File: config.mk
export PLATFORM = asap7
export DESIGN_NAME = fft8_stage_sequencer
export DESIGN_NICKNAME = d
export VERILOG_FILES = /design/src/rtl/fft8_stage_sequencer.sv
export SDC_FILE = /design/constraint.sdc
export NUM_CORES = 1
export LEC_CHECK = 0
export ABC_CLOCK_PERIOD_IN_PS = 560
export BUFFER_PORTS_ARGS = -buffer_cell BUFx3_ASAP7_75t_R
export CAP_MARGIN = 10
export CORE_AREA = 1 1 9.4 10.4
export CORNER = BC
export CTS_CLUSTER_DIAMETER = 20
export CTS_CLUSTER_SIZE = 40
export DETAILED_ROUTE_END_ITERATION = 12
export DIE_AREA = 0 0 10.4 11.4
export GPL_ROUTABILITY_DRIVEN = 0
export PLACE_DENSITY = 0.45
export SLEW_MARGIN = 20
export SYNTH_ARGS = -nofsm -noshare
export SYNTH_HDL_FRONTEND = slang
export SYNTH_SLANG_ARGS = --single-unit
File: constraint.sdc
# times in ps, capacitances in fF
create_clock -name clk -period 560 [get_ports clk]
set_clock_uncertainty 20 [all_clocks]
set_input_delay 168 -clock clk [delete_from_list [all_inputs] [get_ports clk]]
set_output_delay 168 -clock clk [all_outputs]
set_load 2 [all_outputs]
File: src/rtl/fft8_stage_sequencer.sv
// Sequencer for the three radix-2 butterfly stages of the 8-point FFT/IFFT datapath.
// Strobes each stage in turn, waits for its ready, and reports busy/done/error plus a frame count.
module fft8_stage_sequencer #(
  parameter int unsigned TIMEOUT = 15,
  parameter int unsigned TO_W    = 4,
  parameter int unsigned CNT_W   = 8
) (
  input  logic             clk,
  input  logic             rst,
  input  logic             fft_start,
  input  logic             fft_mode,
  input  logic             butterfly1_ready,
  input  logic             butterfly2_ready,
  input  logic             butterfly3_ready,
  output logic             butterfly1_valid,
  output logic             butterfly2_valid,
  output logic             butterfly3_valid,
  output logic             conj_en,
  output logic [2:0]       scale_shift,
  output logic             fft_busy,
  output logic             fft_done,
  output logic             fft_error,
  output logic [CNT_W-1:0] frame_cnt
);

  typedef enum logic [2:0] {
    S_IDLE  = 3'd0,
    S_ISSUE = 3'd1,
    S_WAIT  = 3'd2,
    S_DONE  = 3'd3,
    S_ERR   = 3'd4
  } state_e;

  localparam int unsigned IDX_W = 2;

  state_e             state_q, state_d;
  logic [IDX_W-1:0]   idx_q, idx_d;
  logic               mode_q, mode_d;
  logic [TO_W-1:0]    to_cnt_q, to_cnt_d;
  logic [CNT_W-1:0]   frame_cnt_q, frame_cnt_d;
  logic [2:0]         valid_q, valid_d;
  logic [2:0]         scale_q, scale_d;
  logic               busy_q, busy_d;
  logic               done_q, done_d;
  logic               error_q, error_d;
  logic               stage_ready;

  // Only the ready of the stage currently being waited on matters.
  always_comb begin
    stage_ready = 1'b0;
    case (idx_q)
      2'd1:    stage_ready = butterfly1_ready;
      2'd2:    stage_ready = butterfly2_ready;
      2'd3:    stage_ready = butterfly3_ready;
      default: stage_ready = 1'b0;
    endcase
  end

  // Next-state logic; every output flop is loaded from the next-state view so
  // strobes line up with the registered state and clear together on reset.
  always_comb begin
    state_d     = state_q;
    idx_d       = idx_q;
    mode_d      = mode_q;
    to_cnt_d    = to_cnt_q;
    frame_cnt_d = frame_cnt_q;

    case (state_q)
      S_IDLE, S_ERR: begin
        if (fft_start) begin
          state_d = S_ISSUE;
          idx_d   = IDX_W'(1);
          mode_d  = fft_mode;
        end
      end
      S_ISSUE: begin
        state_d  = S_WAIT;
        to_cnt_d = '0;
      end
      S_WAIT: begin
        if (stage_ready) begin
          if (idx_q == IDX_W'(3)) begin
            state_d     = S_DONE;
            frame_cnt_d = frame_cnt_q + CNT_W'(1);
          end else begin
            state_d = S_ISSUE;
            idx_d   = idx_q + IDX_W'(1);
          end
        end else if (to_cnt_q == TO_W'(TIMEOUT - 1)) begin
          state_d = S_ERR;
        end else begin
          to_cnt_d = to_cnt_q + TO_W'(1);
        end
      end
      S_DONE: begin
        state_d = S_IDLE;
      end
      default: begin
        state_d = S_IDLE;
      end
    endcase

    valid_d[0] = (state_d == S_ISSUE) && (idx_d == IDX_W'(1));
    valid_d[1] = (state_d == S_ISSUE) && (idx_d == IDX_W'(2));
    valid_d[2] = (state_d == S_ISSUE) && (idx_d == IDX_W'(3));
    busy_d     = (state_d == S_ISSUE) || (state_d == S_WAIT) || (state_d == S_DONE);
    done_d     = (state_d == S_DONE);
    error_d    = (state_d == S_ERR);
    scale_d    = mode_d ? 3'd3 : 3'd0;
  end

  always_ff @(posedge clk) begin
    if (rst) begin
      state_q     <= S_IDLE;
      idx_q       <= IDX_W'(1);
      mode_q      <= 1'b0;
      to_cnt_q    <= '0;
      frame_cnt_q <= '0;
      valid_q     <= '0;
      scale_q     <= '0;
      busy_q      <= 1'b0;
      done_q      <= 1'b0;
      error_q     <= 1'b0;
    end else begin
      state_q     <= state_d;
      idx_q       <= idx_d;
      mode_q      <= mode_d;
      to_cnt_q    <= to_cnt_d;
      frame_cnt_q <= frame_cnt_d;
      valid_q     <= valid_d;
      scale_q     <= scale_d;
      busy_q      <= busy_d;
      done_q      <= done_d;
      error_q     <= error_d;
    end
  end

  assign butterfly1_valid = valid_q[0];
  assign butterfly2_valid = valid_q[1];
  assign butterfly3_valid = valid_q[2];
  assign conj_en          = mode_q;
  assign scale_shift      = scale_q;
  assign fft_busy         = busy_q;
  assign fft_done         = done_q;
  assign fft_error        = error_q;
  assign frame_cnt        = frame_cnt_q;

endmodule

File: asap7_excerpts/config.mk
# From asap7/config.mk (excerpt)
# A value set with ?= is a default, which the design's own settings replace.
export DONT_USE_CELLS          = *x1p*_ASAP7* *xp*_ASAP7*
export DONT_USE_CELLS          += SDF* ICG*
export IO_PLACER_H             ?= M4
export IO_PLACER_V             ?= M5
export PLACE_DENSITY ?= 0.60
export MIN_ROUTING_LAYER       ?= M2
export MIN_CLK_ROUTING_LAYER   ?= M4
export MAX_ROUTING_LAYER       ?= M7
File: asap7_excerpts/tech.lef
# From asap7/lef/asap7_tech_1x_201209.lef (excerpt)
LAYER M2
  TYPE ROUTING ;
  DIRECTION HORIZONTAL ;
  WIDTH 0.018 ;
  PITCH 0.045 0.036 ;
END M2
LAYER M3
  TYPE ROUTING ;
  DIRECTION VERTICAL ;
  PITCH 0.036 ;
  WIDTH 0.018 ;
END M3
LAYER M4
  TYPE ROUTING ;
  DIRECTION HORIZONTAL ;
  PITCH 0.048 ;
  WIDTH 0.024 ;
END M4
LAYER M5
  TYPE ROUTING ;
  DIRECTION VERTICAL ;
  PITCH 0.048 ;
  WIDTH 0.024 ;
END M5
LAYER M6
  TYPE ROUTING ;
  DIRECTION HORIZONTAL ;
  PITCH 0.064 ;
  WIDTH 0.032 ;
END M6
LAYER M7
  TYPE ROUTING ;
  DIRECTION VERTICAL ;
  PITCH 0.064 ;
  WIDTH 0.032 ;
  TYPE ROUTING ;
  DIRECTION VERTICAL ;
END M7
# From asap7/lef/asap7sc7p5t_28_R_1x_220121a.lef (excerpt)
SITE asap7sc7p5t
  CLASS CORE ;
  SIZE 0.054 BY 0.270 ;
END asap7sc7p5t
File: asap7_excerpts/setRC.tcl
# From asap7/setRC.tcl (excerpt)
# kohm/um and fF/um, for estimates until the routed wires are extracted.
set_layer_rc -layer M2 -resistance 4.62311E-02 -capacitance 1.84542E-01
set_layer_rc -layer M3 -resistance 3.63251E-02 -capacitance 1.53955E-01
set_layer_rc -layer M4 -resistance 2.03083E-02 -capacitance 1.89434E-01
set_layer_rc -layer M5 -resistance 1.93005E-02 -capacitance 1.71593E-01
set_layer_rc -layer M6 -resistance 1.18619E-02 -capacitance 1.76146E-01
set_layer_rc -layer M7 -resistance 1.25311E-02 -capacitance 1.47030E-01
set_wire_rc -signal -resistance 3.23151E-02 -capacitance 1.73323E-01
set_wire_rc -clock -resistance 5.13971E-02 -capacitance 1.44549E-01
File: asap7_excerpts/cells.lib
/* An excerpt, not the whole library; the values are those that the flow read. It holds, for a
   selection of cell families, the type with the most instances after synthesis of the first run.
   Some cells of the worst setup path after layout of the first run are included. Delay tables are
   given for some arcs of that path. Further tables are examples, with their first few index points
   only. All files have the units and conditions of the first. Everything else is left out. */
/* asap7/lib/NLDM/asap7sc7p5t_INVBUF_RVT_FF_nldm_220122.lib.gz */
library (asap7sc7p5t_INVBUF_RVT_FF_nldm_211120) {
  delay_model : table_lookup;
  capacitive_load_unit (1,ff);
  leakage_power_unit : "1pW";
  time_unit : "1ps";
  voltage_unit : "1V";
  nom_temperature : 0;
  nom_voltage : 0.77;
  operating_conditions (PVT_0P77V_0C) {
    process : 1;
    temperature : 0;
    voltage : 0.77;
  }
  lu_table_template (delay_template_7x7_x1) {
    variable_1 : input_net_transition;
    variable_2 : total_output_net_capacitance;
  }
  power_lut_template (power_template_7x7_x1) {
    variable_1 : input_transition_time;
    variable_2 : total_output_net_capacitance;
  }
  cell (BUFx2_ASAP7_75t_R) {
    area : 0.0729;
    leakage_power () {
      value : 86.9786;
    }
    pin (Y) {
      direction : output;
      function : "A";
      max_capacitance : 92.16;
    }
    pin (A) {
      direction : input;
      capacitance : 0.577042;
    }
  }
  cell (BUFx3_ASAP7_75t_R) {
    area : 0.08748;
    pin (Y) {
      direction : output;
      function : "A";
      max_capacitance : 92.16;
      timing () {
        related_pin : "A";
        timing_sense : positive_unate;
        timing_type : combinational;
        cell_rise (delay_template_7x7_x1) {
          index_1 ("5, 10, 20, 40, 80, 160, 320");
          index_2 ("1.44, 2.88, 5.76, 11.52, 23.04, 46.08, 92.16");
          values ( \
            "11.5991, 13.2707, 16.1685, 21.4832, 31.7658, 52.1587, 92.8633", \
            "13.1278, 14.7776, 17.6644, 22.9715, 33.2555, 53.6453, 94.3518", \
            "15.8255, 17.495, 20.3944, 25.6585, 35.9459, 56.3511, 97.0527", \
            "19.397, 21.1285, 24.0605, 29.4169, 39.6587, 60.0748, 100.767", \
            "24.01, 25.8579, 28.8689, 34.2457, 44.549, 64.9698, 105.804", \
            "29.7434, 31.8028, 35.0564, 40.4207, 50.6544, 71.1613, 111.883", \
            "36.184, 38.5544, 42.1955, 48.0169, 58.3653, 78.6883, 119.356" \
          );
        }
      }
    }
    pin (A) {
      direction : input;
      capacitance : 0.693513;
    }
  }
  cell (INVx1_ASAP7_75t_R) {
    area : 0.04374;
    leakage_power () {
      value : 32.6162;
    }
    pin (Y) {
      direction : output;
      function : "!A";
      max_capacitance : 46.08;
      internal_power () {
        related_pin : "A";
        rise_power (power_template_7x7_x1) {
          index_1 ("5, 10");
          index_2 ("0.72, 1.44, 2.88");
          values ( \
            "0.156114, 0.160783, 0.164614", \
            "0.150311, 0.153121, 0.155965" \
          );
        }
      }
    }
    pin (A) {
      direction : input;
      capacitance : 0.683716;
    }
  }
  cell (INVx3_ASAP7_75t_R) {
    area : 0.0729;
    pin (Y) {
      direction : output;
      function : "!A";
      max_capacitance : 92.16;
      timing () {
        related_pin : "A";
        timing_sense : negative_unate;
        timing_type : combinational;
        cell_rise (delay_template_7x7_x1) {
          index_1 ("5, 10, 20, 40, 80, 160, 320");
          index_2 ("1.44, 2.88, 5.76, 11.52, 23.04, 46.08, 92.16");
          values ( \
            "4.33433, 5.65107, 8.23892, 13.3623, 23.5217, 43.7981, 84.3737", \
            "5.52383, 7.24391, 9.95335, 15.153, 25.1597, 45.4934, 86.1484", \
            "7.22276, 9.47072, 13.0249, 18.538, 28.7518, 48.9035, 89.4119", \
            "9.57215, 12.661, 17.4437, 24.6843, 35.7871, 55.9873, 96.3347", \
            "12.9264, 17.0005, 23.4641, 32.9358, 47.7739, 70.1984, 110.854", \
            "17.9092, 23.2924, 31.8372, 44.9038, 64.3855, 94.2093, 139.247", \
            "25.3584, 32.4478, 43.6872, 61.1956, 87.5443, 127.245, 186.824" \
          );
        }
      }
    }
    pin (A) {
      direction : input;
      capacitance : 1.95945;
    }
  }
}
/* asap7/lib/NLDM/asap7sc7p5t_SIMPLE_RVT_FF_nldm_211120.lib.gz */
library (asap7sc7p5t_SIMPLE_RVT_FF_nldm_250407) {
  cell (AND3x1_ASAP7_75t_R) {
    area : 0.08748;
    cell_leakage_power : 64.4823;
    leakage_power () {
      value : 64.4823;
    }
    pin (Y) {
      direction : output;
      function : "(A * B * C)";
      max_capacitance : 46.08;
    }
    pin (A) {
      direction : input;
      capacitance : 0.653322;
    }
    pin (B) {
      direction : input;
      capacitance : 0.612447;
    }
    pin (C) {
      direction : input;
      capacitance : 0.645417;
    }
  }
  cell (OR3x1_ASAP7_75t_R) {
    area : 0.08748;
    cell_leakage_power : 72.8067;
    leakage_power () {
      value : 72.8067;
    }
    pin (Y) {
      direction : output;
      function : "(A) + (B) + (C)";
      max_capacitance : 46.08;
    }
    pin (A) {
      direction : input;
      capacitance : 0.653695;
    }
    pin (B) {
      direction : input;
      capacitance : 0.613187;
    }
    pin (C) {
      direction : input;
      capacitance : 0.646268;
    }
  }
}
/* asap7/lib/NLDM/asap7sc7p5t_SEQ_RVT_FF_nldm_220123.lib */
library (asap7sc7p5t_SEQ_RVT_FF_nldm_220123) {
  power_lut_template (passive_power_template_7x1) {
    variable_1 : input_transition_time;
  }
  cell (DFFHQNx1_ASAP7_75t_R) {
    area : 0.2916;
    leakage_power () {
      value : 150.698;
    }
    pin (QN) {
      direction : output;
      function : "IQN";
      max_capacitance : 46.08;
    }
    pin (CLK) {
      direction : input;
      capacitance : 0.52201;
      internal_power () {
        when : "(!D * !QN)";
        fall_power (passive_power_template_7x1) {
          index_1 ("5, 10, 20");
          values ( \
            "0.729938, 0.724046, 0.718802" \
          );
        }
      }
    }
    pin (D) {
      direction : input;
      capacitance : 0.62135;
    }
    ff (IQN,IQNN) {
      clocked_on : "CLK";
      next_state : "!D";
    }
  }
}
=== After elaboration in Yosys (flattened, before gate mapping) ===
Index checks and enable logic that the tools add are counted.

* Bits in registers: 27
* Output and inout port bits: 18

* Add/sub/neg operators: 3
* Eq/ne operators: 16
* Multiplexer cells: 16
* Reduce and logical (&&, ||, !) cells: 10

{| class="wikitable"
|+ Operator list
! kind !! number
|-
| 2-to-1 mux 2 bit || 5
|-
| == test 3 x 2 -> 1 bit, second input constant || 3
|-
| 2-to-1 mux 3 bit || 3
|-
| case mux 3 bit (3 select lines) || 1
|-
| adder 8 x 1 -> 8 bit, second input constant || 1
|-
| == test 2 bit, second input constant || 4
|-
| 2-to-1 mux 4 bit || 2
|-
| case mux 4 bit (2 select lines) || 1
|-
| == test 3 x 1 -> 1 bit, second input constant || 2
|-
| == test 3 bit, second input constant || 2
|-
| AND reduction 3 bit || 2
|-
| adder 4 x 1 -> 4 bit, second input constant || 1
|-
| == test 2 x 1 -> 1 bit, second input constant || 2
|-
| == test 4 bit, second input constant || 1
|-
| != test 2 bit, second input constant || 2
|-
| case mux 2 bit (2 select lines) || 1
|-
| logical AND 1 bit || 3
|-
| zero test 3 bit || 1
|-
| case mux 1 bit (3 select lines) || 1
|-
| adder 2 x 1 -> 2 bit, second input constant || 1
|-
| logical OR 1 bit || 2
|-
| 2-to-1 mux 1 bit || 2
|-
| nonzero test 2 bit || 1
|-
| OR reduction 2 bit || 1
|}

=== Depth between registers and ports, before layout ===
Gate-level depths: netlist of the first run.

* Depth after elaboration: 7
* Gate-level depth with buffers: 8
* Gate-level depth less buffers: 5

=== Worst setup path after synthesis of the first run ===
Ideal clock, no wire load.

* Kind: input to register
* Start: input port butterfly3_ready
* End: register frame_cnt_q[4] (netlist: frame_cnt[4])
* Setup time: 15.0 ps
* Arrival time: 286.8 ps
* Data required time: 525.0 ps
* Path slack: 238.2 ps
* Stages on the path: 5
* Buffers on the path: 0
* Path through: INVx1 -> OR3x1 -> OR5x1 -> XNOR2x2 -> AND2x2

* Word-level cells in the longest chain between the ends: 2

{| class="wikitable"
|+ RTL lines
! item !! line !! RTL
|-
| start: declaration || 14 || <nowiki>input logic butterfly3_ready,</nowiki>
|-
| case mux 1 bit (3 select lines) || 51 || <nowiki>case (idx_q)</nowiki>
|-
| AND reduction 3 bit (no source line) || n/a ||
|-
| end signal: assignment || 129 || <nowiki>frame_cnt_q <= frame_cnt_d;</nowiki>
|-
| end: declaration || 40 || <nowiki>logic [CNT_W-1:0] frame_cnt_q, frame_cnt_d;</nowiki>
|}

Every way passes these cells.
A chain may end at the register's enable or synchronous reset.

=== Use of the excerpt's cells after synthesis of the first run ===
{| class="wikitable"
|+ Cells by type
! library cell !! number !! area of all instances (µm²)
|-
| INVx1 || 27 || 1.181
|-
| DFFHQNx1 || 23 || 6.707
|-
| AND3x1 || 11 || 0.962
|-
| OR3x1 || 8 || 0.700
|-
| BUFx2 || 7 || 0.510
|-
| INVx3 || 2 || 0.146
|-
| types not in the excerpt (28) || 69 || 8.442
|-
| all cells || 147 || 18.648
|}

=== Slew, load and delay along the final worst setup path of the first run ===
With extracted wires. A load is pins plus wire; the timer also models wire resistance, so a delay can differ from the table's value at that load.

* Kind: register to output
* Launch clock arrival: 36.3 ps

{| class="wikitable"
|+ Arc by arc
! library cell !! arc !! edges !! input wire delay (ps) !! input transition (ps) !! fanout !! load (fF) !! arc delay (ps)
|-
| DFFHQNx1 || CLK->QN || rise->fall || 0.0 || 29.7 || 3 || 3.76 || 50.3
|-
| INVx3 || A->Y || fall->rise || 0.3 || 29.9 || 7 || 5.48 || 14.4
|-
| BUFx3 || A->Y || rise->rise || 1.1 || 19.2 || 1 || 2.24 || 16.5
|}

* Arrival time: 119.0 ps
* Data required time: 372.0 ps
* Path slack: 253.0 ps

==> results of run 1 <==
area by class of cell:
cell class	count	area (sq um)
clock buffers	4	0.452
fillers	372	54.8
inverters	29	1.33
multi-input cells	83	9.51
flip-flops and latches	23	6.71
well taps	68	1.98
tie cells	1	0.0437
repair buffers	23	2.01
where the power goes:
| part | switching [mW] | total [mW] | internal [mW] |
|---|---|---|---|
| logic | 0.00681 | 0.0127 | 0.00592 |
| registers | 0.000683 | 0.0631 | 0.0624 |
| clock network | 0.0200 | 0.0395 | 0.0195 |
| total | 0.0275 | 0.115 | 0.0878 |
layout by cell type (no fill, tap or decap), drive strengths merged, types with 3 or more instances in the layout:
master,instances
AO221,4
AND4,3
AO33,3
OA211,3
AND3,13
OR5,3
AO21,4
OR2,4
DFFHQN,23
XNOR2,4
INV,29
BUF,27
AOI21,5
AND2,6
OAI21,3
OR3,9
NAND2,5
flip-flops by register name, summed over array words and instances, names as in the netlist:
register,cells
idx_q,2
fft_done,1
to_cnt_q,4
scale_shift,1
valid_q,3
state_q,3
frame_cnt,8
fft_busy,1
through the flow:
step	power (mW)	util, %	hold slack [ps]	instance area (sq um)	cells
floorplan	0.0757	-	17.1	18.6	147
global placement	0.0784	28.1	18.5	21.6	227
detailed placement	0.0785	28.1	20.1	21.6	227
CTS	0.117	28.7	21.6	22.0	231
global route	0.119	28.7	23.7	22.0	231
finish	0.115	28.7	20.8	22.0	231
path summary, 6_finish.rpt:
check / startpoint / endpoint / slack [ps] / cells past startpoint
worst max-delay path: state_q[2] / fft_error / 253 / 2
worst min-delay path: frame_cnt[6] / frame_cnt[6] / 21 / 1
worst max register to register: state_q[1] / valid_q[2] / 331 / 5
worst min register to register: frame_cnt[6] / frame_cnt[6] / 21 / 1
Yosys cell counts, drive strengths merged:
library cell / count / area, sq um
AO31: 2 / 0.467
OR5: 3 / 0.350
AND2: 6 / 0.525
OAI22: 1 / 0.146
AND4: 3 / 0.321
OR2: 4 / 0.350
XNOR2: 4 / 0.642
NOR2: 2 / 0.175
OR4: 1 / 0.102
AO221: 4 / 0.598
AO21: 4 / 0.350
AOI21: 5 / 0.583
AND3: 13 / 1.17
OAI21: 3 / 0.350
OA21: 1 / 0.102
DFFHQN: 23 / 6.71
AO32: 1 / 0.117
OR3: 9 / 0.802
AO211: 2 / 0.467
AO33: 3 / 0.437
OA211: 3 / 0.350
INV: 29 / 1.33
NAND2: 5 / 0.437
NOR3: 2 / 0.321
TIELO: 1 / 0.0437
AOI211: 2 / 0.350
BUF: 11 / 1.06
per-layer routing:
layer / share of wire, % / up-vias / GRT usage, %
M4: 7.7 / 16 / 1.41
M5: 2.4 / 0 / 0.927
M7: 0 / - / 0
M6: 0 / 0 / 0
M3: 50 / 73 / 7.44
M2: 40 / 708 / 7.39
M1: - / 531 / -
cell families (layout without fill, tap and decap cells):
| family | after synthesis | after routing |
|---|---|---|
| AOI/OAI and AO/OA | 31 | 31 |
| and+or+nand+nor | 48 | 48 |
| buffers and inverters | 40 | 56 |
| other | 1 | 1 |
| DFF | 23 | 23 |
| xor gates and xnor gates | 4 | 4 |
==> impl_metrics.env, run 1 <==
export IMPL_run_status="complete, no violations"
export IMPL_synth_compound_gate_area_share_pct=23.1
export IMPL_worst_path_buf_inv=2
export IMPL_crit_chain="INVx3 -> BUFx3"
export IMPL_wl_per_cell_um=1.46
export IMPL_grt_use_total_pct=3.55
export IMPL_postSynthNetCount=154
export IMPL_h_tree_depth=1
export IMPL_slew_at_the_pin_closest_to_its_max_slew_limit_ps=94.8
export IMPL_synthSimpleGateAreaFrac_pct=24.4
export IMPL_detailroute_via_count=1328
export IMPL_power_ir_vdd_worst_mv=1.14
export IMPL_timing_critical_path_slowest_cell_delay_ps=50
export IMPL_synth_xor_area_share_pct=3.44
export IMPL_route_m4_wl_um=26
export IMPL_cts_repair_timing_setup_buffer_count=0
export IMPL_num_rows=34
export IMPL_numCtsBuffers=3
export IMPL_antenna_cells=0
export IMPL_combinational_family_with_the_most_area_after_synthesis="simple AND/OR/NAND/NOR gates"
export IMPL_p_leak_nw=12.9
export IMPL_first_global_vias=1250
export IMPL_cp_slowest_cell="DFFHQNx1_ASAP7_75t_R"
export IMPL_worst_setup_hold_path_clk_slew_ps=30
export IMPL_clock_path_buffers=2
export IMPL_cts_tree="built"
export IMPL_timing_final_crit_period_ps=307
export IMPL_synth_area_per_cell_sq_um=0.127
export IMPL_critical_path_top_delay_family="flip-flops"
export IMPL_power_density_nw_per_um2=5240
export IMPL_place_detailed_hpwl_um=265
export IMPL_syn_area_sq_um=18.6
export IMPL_worst_min_delay_path_class="reg -> reg"
export IMPL_finalSetupViolations=0
export IMPL_initialDrtViolationCount=40
export IMPL_detail_route_first_pass_iterations=3
export IMPL_critical_path_startpoint_type="flip-flop"
export IMPL_drc=0
export IMPL_cts_hold_repair_buffers=0
export IMPL_floorplan_initialDensity_pct=24.3
export IMPL_pin_count_of_the_biggest_net_entering_global_routing=20
export IMPL_slew_headroom_pct=70.4
export IMPL_m3_wirelength_um=168
export IMPL_syn2layout_area_growth_pct=18.1
export IMPL_synthesis_instances=147
export IMPL_grt_pass1_wl_um=556
export IMPL_die_h_um=11.4
export IMPL_floorplan_die_area_sq_um=119
export IMPL_via_per_inst=5.75
export IMPL_synth_distinct_cells=34
export IMPL_setup_total_negative_slack_ps=0
export IMPL_postRouteWirelength_um=338
export IMPL_count_of_port_buffers_added_during_placement=23
export IMPL_clock_tree_root_cell="BUFx2_ASAP7_75t_R"
export IMPL_worstPathRequired_ps=372
export IMPL_crit_end_element="output port"
export IMPL_fin_ws_ps=253
export IMPL_grt_overflow=0
export IMPL_area_of_the_placeable_core_sq_um=76.8
export IMPL_worst_setup_path_type="reg -> out"
export IMPL_post_cts_gate_resize_count=0
export IMPL_synth_fa_ha_area_share_pct=0
export IMPL_num_nets_final=171
export IMPL_grt_setup_unrepaired="false"
export IMPL_yosysSeqAreaShare_pct=36.0
export IMPL_drv_max_cap_violation_count=0
export IMPL_die_width_um=10.4
export IMPL_numClockSinks=23
export IMPL_wl_m2_um=136
export IMPL_floorplan_io_pins=25
export IMPL_drive_gt1_share_pct=36.2
export IMPL_final_clock_period_utilization_by_the_worst_path_pct=54.8
export IMPL_report_final_hold_viol_count=0
export IMPL_cp_max_fo=7
export IMPL_fmax_ghz=3.26
export IMPL_clock_latency_ps=37
export IMPL_post_place_ws_ps=217
export IMPL_route_antenna_remaining_nets=0
export IMPL_number_of_pins_with_negative_max_slew_slack_in_the_final_report=0
export IMPL_yosys_register_bits=23
export IMPL_yosys_warnings=1
export IMPL_worst_endpoint_arrival_ps=119
(Power assumes the default switching activity.)
==> run 2, diff against run 1 <==
--- a/config.mk
+++ b/config.mk
@@ -5,7 +5,7 @@
 export SDC_FILE = /design/constraint.sdc
 export NUM_CORES = 1
 export LEC_CHECK = 0
-export ABC_CLOCK_PERIOD_IN_PS = 560
+export ABC_CLOCK_PERIOD_IN_PS = 310
 export BUFFER_PORTS_ARGS = -buffer_cell BUFx3_ASAP7_75t_R
 export CAP_MARGIN = 10
 export CORE_AREA = 1 1 9.4 10.4
==> constraint.sdc (replaced) <==
# times in ps, capacitances in fF
create_clock -name clk -period 310 [get_ports clk]
set_clock_uncertainty 20 [all_clocks]
set_input_delay 93 -clock clk [delete_from_list [all_inputs] [get_ports clk]]
set_output_delay 93 -clock clk [all_outputs]
set_load 2 [all_outputs]
==> impl_metrics.env, run 2 (synthesis results as in run 1) <==
export IMPL_cts_hold_repair_buffers=0
export IMPL_place_area_sq_um=21.6
export IMPL_num_nets_final=171
export IMPL_drc=0
export IMPL_m3_wirelength_um=178
export IMPL_place_detailed_hpwl_um=273
export IMPL_floorplan_initialDensity_pct=24.3
export IMPL_initialDrtViolationCount=28
export IMPL_pin_count_of_the_biggest_net_entering_global_routing=20
export IMPL_fmax_ghz=4.31
export IMPL_worst_setup_path_type="reg -> out"
export IMPL_via_per_inst=5.81
export IMPL_clock_path_buffers=2
export IMPL_worst_min_delay_path_class="reg -> reg"
export IMPL_setup_total_negative_slack_ps=0
export IMPL_drv_max_cap_violation_count=0
export IMPL_grt_overflow=0
export IMPL_timing_final_crit_period_ps=232
export IMPL_placed_cells_incl_taps=227
export IMPL_area_of_the_placeable_core_sq_um=76.8
export IMPL_post_cts_gate_resize_count=0
export IMPL_slew_headroom_pct=70.3
export IMPL_floorplan_die_area_sq_um=119
export IMPL_numClockSinks=23
export IMPL_drive_gt1_share_pct=36.2
export IMPL_die_width_um=10.4
export IMPL_post_place_ws_ps=42.8
export IMPL_wl_m2_um=144
export IMPL_detail_route_first_pass_iterations=3
export IMPL_number_of_pins_with_negative_max_slew_slack_in_the_final_report=0
export IMPL_fin_hold_ws_ps=20.7
export IMPL_final_core_util_pct=28.5
export IMPL_floorplan_io_pins=25
export IMPL_report_final_hold_viol_count=0
export IMPL_grt_pass1_wl_um=584
export IMPL_first_global_vias=1298
export IMPL_antenna_cells=0
export IMPL_report_power_total_mw=0.190
export IMPL_detailroute_via_count=1342
export IMPL_cts_repair_timing_setup_buffer_count=0
export IMPL_final_common_cell="INVx1_ASAP7_75t_R"
export IMPL_p_leak_nw=12.7
export IMPL_cp_max_fo=4
export IMPL_grt_use_total_pct=3.71
export IMPL_power_density_nw_per_um2=8710
export IMPL_finalSetupViolations=0
export IMPL_worst_setup_hold_path_clk_slew_ps=29
export IMPL_clock_tree_root_cell="BUFx2_ASAP7_75t_R"
export IMPL_die_h_um=11.4
export IMPL_h_tree_depth=1
export IMPL_route_antenna_remaining_nets=0
export IMPL_fin_ws_ps=78.1
export IMPL_largest_reg_flops=8
export IMPL_clock_latency_ps=37
export IMPL_stdcell_area_sq_um=21.9
export IMPL_final_cell_mix="INVx1_ASAP7_75t_R, DFFHQNx1_ASAP7_75t_R, BUFx3_ASAP7_75t_R"
export IMPL_syn2layout_area_growth_pct=17.3
export IMPL_worstPathRequired_ps=197
export IMPL_critical_path_startpoint_type="flip-flop"
export IMPL_num_rows=34
export IMPL_crit_end_element="output port"
export IMPL_cts_tree="built"
export IMPL_numCtsBuffers=3
export IMPL_count_of_port_buffers_added_during_placement=23
export IMPL_crit_chain="INVx1 -> BUFx3"
export IMPL_run_status="complete, no violations"
export IMPL_timing_critical_path_slowest_cell_delay_ps=50
export IMPL_power_ir_vdd_worst_mv=1.60
export IMPL_grt_setup_unrepaired="false"
export IMPL_final_clock_period_utilization_by_the_worst_path_pct=74.8
export IMPL_route_m4_wl_um=19
export IMPL_layout_cells_excl_fill=231
export IMPL_worst_endpoint_arrival_ps=119
export IMPL_slew_at_the_pin_closest_to_its_max_slew_limit_ps=95.2
export IMPL_wl_per_cell_um=1.53
export IMPL_postRouteWirelength_um=353
export IMPL_cp_slowest_cell="DFFHQNx1_ASAP7_75t_R"
-- run 2: worst max-delay path: cells and delay by family, from the launching register on --
family	cells	cell delay, ps
buf+inv	2	32
flops	1	50
-- run 2: area by class of cell --
cell class / count / area (sq um)
tie cells: 1 / 0.0437
fillers: 375 / 55.0
inverters: 29 / 1.33
repair buffers: 23 / 2.01
well taps: 68 / 1.98
clock buffers: 4 / 0.292
multi-input cells: 83 / 9.51
flip-flops and latches: 23 / 6.71
-- run 2: path summary, 6_finish.rpt --
| path | startpoint | end | slack (ps) | cells past startpoint |
|---|---|---|---|---|
| max | frame_cnt[4] | frame_cnt[4] | 78 | 2 |
| min | frame_cnt[6] | frame_cnt[6] | 21 | 1 |
| max reg2reg | state_q[1] | valid_q[2] | 79 | 5 |
| min reg2reg | frame_cnt[6] | frame_cnt[6] | 21 | 1 |
-- run 2: metal layers --
metal	up-vias	global-route usage (%)	share of wire, %
M7	-	0	0
M6	0	0	0
M5	0	0.893	3.1
M4	16	1.35	5.4
M3	65	7.92	50
M2	730	7.75	41
M1	531	-	-
-- run 2: where the power goes --
part / switching (mW) / internal, mW / leakage [nW]
clock network: 0.0359 / 0.0174 / 0.174
logic: 0.0125 / 0.0107 / 8.77
registers: 0.00125 / 0.113 / 3.74
==> run 3, diff against run 2 <==
--- a/config.mk
+++ b/config.mk
@@ -5,7 +5,7 @@
 export SDC_FILE = /design/constraint.sdc
 export NUM_CORES = 1
 export LEC_CHECK = 0
-export ABC_CLOCK_PERIOD_IN_PS = 310
+export ABC_CLOCK_PERIOD_IN_PS = 220
 export BUFFER_PORTS_ARGS = -buffer_cell BUFx3_ASAP7_75t_R
 export CAP_MARGIN = 10
 export CORE_AREA = 1 1 9.4 10.4
==> constraint.sdc (replaced) <==
# times in ps, capacitances in fF
create_clock -name clk -period 220 [get_ports clk]
set_clock_uncertainty 20 [all_clocks]
set_input_delay 66 -clock clk [delete_from_list [all_inputs] [get_ports clk]]
set_output_delay 66 -clock clk [all_outputs]
set_load 2 [all_outputs]
==> impl_metrics.env, run 3 (synthesis results as in run 1) <==
export IMPL_timing_final_crit_period_ps=213
export IMPL_grt_use_total_pct=3.65
export IMPL_layout_cells_excl_fill=244
export IMPL_detail_route_first_pass_iterations=3
export IMPL_post_place_ws_ps=-18.7
export IMPL_drc=0
export IMPL_report_final_hold_viol_count=0
export IMPL_post_cts_gate_resize_count=0
export IMPL_power_density_nw_per_um2=12800
export IMPL_final_clock_period_utilization_by_the_worst_path_pct=96.7
export IMPL_report_power_total_mw=0.297
export IMPL_setup_total_negative_slack_ps=0
export IMPL_floorplan_initialDensity_pct=24.3
export IMPL_slew_at_the_pin_closest_to_its_max_slew_limit_ps=57.6
export IMPL_regToRegStartpoint="state_q[1]"
export IMPL_worst_min_delay_path_class="reg -> reg"
export IMPL_cts_tree="built"
export IMPL_drive_gt1_share_pct=40.9
export IMPL_origin_of_the_worst_setup_path="state_q[1]"
export IMPL_min_from="frame_cnt[6]"
export IMPL_cts_hold_repair_buffers=0
export IMPL_num_rows=34
export IMPL_clock_tree_root_cell="BUFx2_ASAP7_75t_R"
export IMPL_antenna_cells=0
export IMPL_crit_end_element="flip-flop"
export IMPL_place_detailed_hpwl_um=279
export IMPL_postRouteWirelength_um=345
export IMPL_final_core_util_pct=30.2
export IMPL_worst_setup_hold_path_clk_slew_ps=30
export IMPL_fmax_ghz=4.70
export IMPL_num_nets_final=184
export IMPL_drv_max_cap_violation_count=0
export IMPL_run_status="complete, no violations"
export IMPL_grt_overflow=0
export IMPL_numCtsBuffers=3
export IMPL_first_global_vias=1295
export IMPL_p_leak_nw=14.4
export IMPL_cp_max_fo=6
export IMPL_pin_count_of_the_biggest_net_entering_global_routing=14
export IMPL_ff2ff_setup_slack_ps=7
export IMPL_number_of_pins_with_negative_max_slew_slack_in_the_final_report=0
export IMPL_critical_path_endpoint="to_cnt_q[1]"
export IMPL_worst_setup_path_type="reg -> reg"
export IMPL_via_per_inst=5.46
export IMPL_count_of_port_buffers_added_during_placement=23
export IMPL_die_h_um=11.4
export IMPL_cts_repair_timing_setup_buffer_count=0
export IMPL_timing_critical_path_slowest_cell_delay_ps=57
export IMPL_placed_cells_incl_taps=240
export IMPL_clock_path_buffers=2
export IMPL_rr_endpoint="to_cnt_q[1]"
export IMPL_h_tree_depth=1
export IMPL_fillCellCount=369
export IMPL_reg2regPathDepth=5
export IMPL_die_width_um=10.4
export IMPL_route_antenna_remaining_nets=0
export IMPL_hold_path_cell_count=1
export IMPL_syn2layout_area_growth_pct=24.5
export IMPL_finalSetupViolations=0
export IMPL_crit_chain="BUFx6f -> OR5x1 -> AO32x1 -> AO221x1 -> AO33x2"
export IMPL_largest_reg_flops=8
export IMPL_initialDrtViolationCount=39
export IMPL_final_common_cell="BUFx3_ASAP7_75t_R"
export IMPL_floorplan_die_area_sq_um=119
export IMPL_fin_ws_ps=7.24
export IMPL_worst_endpoint_arrival_ps=229
export IMPL_grt_pass1_wl_um=576
export IMPL_numClockSinks=23
export IMPL_wl_per_cell_um=1.41
export IMPL_grt_setup_unrepaired="false"
export IMPL_power_ir_vdd_worst_mv=3.67
export IMPL_cp_slowest_cell="DFFHQNx1_ASAP7_75t_R"
export IMPL_critical_path_startpoint_type="flip-flop"
export IMPL_clock_latency_ps=36
export IMPL_slew_headroom_pct=82.0
export IMPL_detailroute_via_count=1333
export IMPL_final_cell_mix="BUFx3_ASAP7_75t_R, INVx1_ASAP7_75t_R, DFFHQNx1_ASAP7_75t_R"
export IMPL_area_of_the_placeable_core_sq_um=76.8
export IMPL_worstPathRequired_ps=237
export IMPL_floorplan_io_pins=25
## run 3: worst min path at each step
stage	end	slack, ps
final	frame_cnt[6]	21
after global routing	valid_q[0]	21
after CTS	frame_cnt[6]	21
after detailed placement	frame_cnt[6]	20
after global placement	frame_cnt[6]	18
after floorplan	frame_cnt[6]	17
## run 3: power by group
group          internal (mW)  leakage [nW]  switching, mW
combinational         0.0178          10.3         0.0184
sequential             0.159          3.74        0.00148
clock                 0.0496         0.359         0.0512
total                  0.226          14.4         0.0711
## run 3: area by class of cell
cell class / instances / area [sq um] / area share [%]
clock buffer: 4 / 0.452 / 1.95
multi-input combinational: 83 / 9.51 / 40.9
inverter: 29 / 1.33 / 5.71
tie: 1 / 0.0437 / 0.188
timing repair buffer: 36 / 3.21 / 13.8
sequential: 23 / 6.71 / 28.9
tap: 68 / 1.98 / 8.54
## run 3: layer usage
| metal | track usage (%) | up-vias | routed length [um] |
|---|---|---|---|
| M4 | 1.55 | 16 | 21 |
| M5 | 0.996 | 0 | 10 |
| M2 | 8.03 | 696 | 143 |
| M1 | - | 557 | - |
| M3 | 7.19 | 64 | 170 |
| M6 | 0 | 0 | 0 |
| M7 | 0 | - | 0 |
## run 3: stage by stage
stage          area, sq um  hold slack [ps]
3_5_place_dp          22.8             19.7
2_1_floorplan         18.6             17.1
6_report              23.2             21.1
4_1_cts               23.2             21.1
5_1_grt               23.2             21.1
3_3_place_gp          22.8             18.5
## run 3: worst max-delay path, delay by kind of cell (launching register included)
family                 cells  cell delay, ps
AOI/OAI and AO/OA          3              80
and+or+nand+nor            1              32
DFF                        1              57
buffers and inverters      1              22
